**src/rtl/univ_shift_seq.sv**
```systemverilog
// Sequential universal shift register: multi-position shift/rotate executed one
// bit per cycle, with start/busy/done handshake, parallel load and serial in/out.
module univ_shift_seq #(
  parameter int N  = 32,
  parameter int AW = $clog2(N)
) (
  input  logic          clk,
  input  logic          clr,
  input  logic          en,
  input  logic          load,
  input  logic [N-1:0]  d,
  input  logic          start,
  input  logic [2:0]    mode,
  input  logic [AW-1:0] amt,
  input  logic          sin,
  output logic [N-1:0]  q,
  output logic          sout,
  output logic          busy,
  output logic          done,
  output logic          dbg_state_o
);

  typedef enum logic {IDLE = 1'b0, SHIFT = 1'b1} state_t;

  state_t        state_q, state_d;
  logic [N-1:0]  q_q, q_d;
  logic          sout_q, sout_d;
  logic          done_q, done_d;
  logic [AW-1:0] cnt_q, cnt_d;
  logic [2:0]    m_q, m_d;

  // Handshake: start is taken only in IDLE with en high; busy stays high for
  // the whole SHIFT phase and done pulses for one cycle after the last step.
  always_comb begin
    state_d = state_q;
    q_d     = q_q;
    sout_d  = sout_q;
    done_d  = 1'b0;
    cnt_d   = cnt_q;
    m_d     = m_q;
    if (en) begin
      case (state_q)
        IDLE: begin
          if (load) begin
            q_d = d;
          end else if (start) begin
            if (amt != '0) begin
              m_d     = mode;
              cnt_d   = amt;
              state_d = SHIFT;
            end else begin
              done_d = 1'b1;
            end
          end
        end
        SHIFT: begin
          case (m_q)
            3'd0: begin q_d = {1'b0, q_q[N-1:1]};        sout_d = q_q[0];   end
            3'd1: begin q_d = {q_q[N-2:0], 1'b0};        sout_d = q_q[N-1]; end
            3'd2: begin q_d = {q_q[N-1], q_q[N-1:1]};    sout_d = q_q[0];   end
            3'd3: begin q_d = {q_q[0], q_q[N-1:1]};      sout_d = q_q[0];   end
            3'd4: begin q_d = {q_q[N-2:0], q_q[N-1]};    sout_d = q_q[N-1]; end
            3'd5: begin q_d = {sin, q_q[N-1:1]};         sout_d = q_q[0];   end
            3'd6: begin q_d = {q_q[N-2:0], sin};         sout_d = q_q[N-1]; end
            default: begin q_d = q_q;                    sout_d = sout_q;   end
          endcase
          cnt_d = cnt_q - 1'b1;
          if (cnt_q == AW'(1)) begin
            state_d = IDLE;
            done_d  = 1'b1;
          end
        end
        default: state_d = IDLE;
      endcase
    end
  end

  always_ff @(posedge clk) begin
    if (clr) begin
      state_q <= IDLE;
      q_q     <= '0;
      sout_q  <= 1'b0;
      done_q  <= 1'b0;
      cnt_q   <= '0;
      m_q     <= '0;
    end else begin
      state_q <= state_d;
      q_q     <= q_d;
      sout_q  <= sout_d;
      done_q  <= done_d;
      cnt_q   <= cnt_d;
      m_q     <= m_d;
    end
  end

  assign q           = q_q;
  assign sout        = sout_q;
  assign done        = done_q;
  assign busy        = (state_q == SHIFT);
  assign dbg_state_o = state_q;

endmodule

```
**config.mk**
```make
export PLATFORM = ihp-sg13g2
export DESIGN_NAME = univ_shift_seq
export DESIGN_NICKNAME = d
export VERILOG_FILES = /design/src/rtl/univ_shift_seq.sv
export SDC_FILE = /design/constraint.sdc
export NUM_CORES = 1
export LEC_CHECK = 0
export CORE_MARGIN = 20
export CORE_UTILIZATION = 50
export CTS_BUF_LIST = sg13g2_buf_2
export CTS_CLUSTER_DIAMETER = 150
export DETAILED_ROUTE_END_ITERATION = 8
export DONT_BUFFER_PORTS = 1
export PLACE_DENSITY = 0.7
export SLEW_MARGIN = 10
export SYNTH_ARGS = -nofsm -noshare
export SYNTH_HDL_FRONTEND = slang
export SYNTH_SLANG_ARGS = --single-unit
export TNS_END_PERCENT = 50
```
**constraint.sdc**
```tcl
create_clock -name clk -period 1.16 [get_ports clk]
set_clock_uncertainty 0.05 [all_clocks]
set_input_delay 0.232 -clock clk [delete_from_list [all_inputs] [get_ports clk]]
set_output_delay 0.232 -clock clk [all_outputs]
set_load 0.03 [all_outputs]
```
==> impl_metrics.env <==
export IMPL_drv_fanout=0
export IMPL_drt_iter0_drc=174
export IMPL_hold_path_class="in -> reg"
export IMPL_seq_power_share_pct=69.7
export IMPL_grt_max_degree=70
export IMPL_relSlewSlack_pct=91.2
export IMPL_globalplace_congestion=0.526
export IMPL_grt_pass1_vias=2909
export IMPL_wl_mm=12.1
export IMPL_cts_root_buf="buf_2"
export IMPL_fmax_mhz=907
export IMPL_synth_cell_area_sq_um=5370
export IMPL_drive_above_1_share_pct=9.92
export IMPL_clk_latency_ns=0.27
export IMPL_total_power_uw=3170
export IMPL_port_buffers=0
export IMPL_overflow=0
export IMPL_synth_avg_cell_area_sq_um=13.8
export IMPL_die_w_um=144
export IMPL_switching_share_pct=21.5
export IMPL_fin_crit_ns=1.10
export IMPL_diodes=0
export IMPL_synth_cell_type_count=28
export IMPL_worstPathRequired_ns=1.25
export IMPL_synth_area_leader_cell="dfrbpq_1"
export IMPL_dp_cells=443
export IMPL_fin_ws_ns=0.0574
export IMPL_p_int_uw=2490
export IMPL_yosys_warnings=1
export IMPL_synthTopCellsByArea="dfrbpq_1 39%, a21oi_1 6.8%, nor2b_1 6.8%"
export IMPL_nWellTaps=0
export IMPL_wire_per_inst_um=25.6
export IMPL_finalSetupViolCount=0
export IMPL_via_count=2871
export IMPL_yosysMostFrequentCell="dfrbpq_1"
export IMPL_io_pins=82
export IMPL_final_cell_count_no_fill=474
export IMPL_fin_crit_sh_pct=95.1
export IMPL_combinationalPowerShare_pct=12.9
export IMPL_tritoncts="done"
export IMPL_crit_chain="and3_1 -> a21o_1 -> or3_2 -> buf_2 -> o21ai_1"
export IMPL_grt_pass1_wl_mm=18.7
export IMPL_crit_path_max_fanout=7
export IMPL_synth_top_area_share_pct=39.2
export IMPL_antenna_found_initial=0
export IMPL_syn2layout_area_growth_pct=15.0
export IMPL_initial_utilization_pct=53.0
export IMPL_cts_buffers=9
export IMPL_power_switching_uw=681
export IMPL_wl_metal4_um=583
export IMPL_yosys_top_cells_count="43 x dfrbpq_1, 40 x a21oi_1, 40 x nor2b_1"
export IMPL_dpl_hpwl_mm=9.16
export IMPL_power_density_nw_per_um2=513
export IMPL_synth_main_ff_cell="dfrbpq_1"
export IMPL_status="complete, no violations"
export IMPL_seq_area_frac_synth_pct=39.2
export IMPL_coreArea_sq_um=10100
export IMPL_fp_dieH_um=144
export IMPL_htreeDepth=3
export IMPL_row_count=26
export IMPL_peakVddDrop_v=0.00580
export IMPL_syn_inst=390
export IMPL_synth_seq_cells=43
export IMPL_hold_viol=0
export IMPL_grtUsageTotal_pct=8.13
export IMPL_leakagePower_uw=0.267
export IMPL_slew_viol_final=0
export IMPL_drcViolationCount=0
export IMPL_wl_metal3_mm=5.44
export IMPL_clkSinkCount=43
export IMPL_antenna_left=0
export IMPL_worst_pin_slew_ns=0.221
export IMPL_dieArea_sq_um=20600
export IMPL_critPathLaunchType="flop"
export IMPL_routedLengthmetal2_mm=6.11
export IMPL_cpMaxStageDelayCell="or3_2"
export IMPL_critPathArrivalTime_ns=1.19
export IMPL_clockBufferDepth=2
export IMPL_critPathKind="reg -> reg"
export IMPL_end_kind="flop"
export IMPL_grt_setup_unrepaired="yes"
export IMPL_routed_via_density=6.06
export IMPL_dp_slack_ns=0.0115
export IMPL_pwr_share_clk_pct=17.4
export IMPL_clkTransAtPathRegs_ns=0.08
export IMPL_fin_nets=515
export IMPL_maxCapViolCount=0
export IMPL_drt_pass1_iter_count=4
export IMPL_timing_critical_path_slowest_cell_delay_ns=0.26
what timing repair did:
| item | CTS | global route |
|---|---|---|
| pin swaps | 0 | 8 |
| hold buffers | 2 | 0 |
| endpoints found under the hold margin | 8 | 0 |
| setup endpoints to repair | 1 | 34 |
| setup buffers | 0 | 14 |
| resized for setup | 2 | 17 |
critical path, delay by kind of cell, from the launching register on:
family	cells	cell delay, ns
AND/OR/NAND/NOR	2	0.36
flip-flops	1	0.22
AO/OA/AOI/OAI	2	0.21
buffers and inverters	1	0.13
layout make-up:
type	instances	area [sq um]
clock inverter	5	27.2
timing repair buffer	66	668
clock buffer	11	99.8
fill	586	3960
sequential	43	2110
tie	43	312
inverter	37	201
multi-input combinational	269	2760
cell families after synthesis:
kind of cell,Yosys count,synth area share [%]
compound gates,120,22.2
xor+xnor,3,0.811
buf+inv,77,10.1
flops,43,39.2
mux,9,3.04
other cells,1,0.135
simple gates,137,24.5
power groups by stage:
stage                     registers (uW)  clock network [uW]  logic [uW]
after global placement              2250                   0         371
after CTS                           2210                 570         388
after global routing                2220                 626         455
after detailed placement            2260                   0         377
after floorplan                     2230                   0         301
final                               2210                 551         410
state kept, by name (all words and copies together), names as in the netlist:
register  flops
sout          1
done          1
busy          1
q            32
cnt_q         5
m_q           3
through the flow:
stage,instance area (sq um),setup TNS [ns],util [%],hold WS (ns)
final,6180,0,60.9,0.0621
after floorplan,5680,-1.12,-,0.257
after CTS,6010,0,59.2,0.0625
after global placement,5830,0,57.5,0.267
after global routing,6180,-0.0717,60.9,0.0473
after detailed placement,5830,0,57.5,0.273
routing by layer:
layer   vias up  share of wire (%)  track usage, %
Metal1     1511                  -               -
Metal2     1265                 50            19.8
Metal3       95                 45            13.3
Metal4        0                4.8           0.229
Metal5        -                  0               0
final timing paths:
path	startpoint	endpoint	slack [ns]	depth (start not counted)
max reg2reg	m_q[2]	q[5]	0.06	5
max	m_q[2]	q[5]	0.06	5
min reg2reg	cnt_q[3]	cnt_q[3]	0.31	2
min	clr	sout	0.06	3
cell usage in the layout, fill, tap and decap left out, types with 5 or more instances in the layout:
cell type and count:
o21ai_1 39, mux2_1 9, buf_2 26, a21oi_1 40
nor2b_1 40, nand2b_1 5, nor4_1 29, and2_1 34
nor3_1 5, inv_1 42, tiehi 43, a22oi_1 31
a221oi_1 6, buf_1 38, buf_8 7, nor2_1 5
dfrbpq_1 39
(Power assumes the default switching activity.)
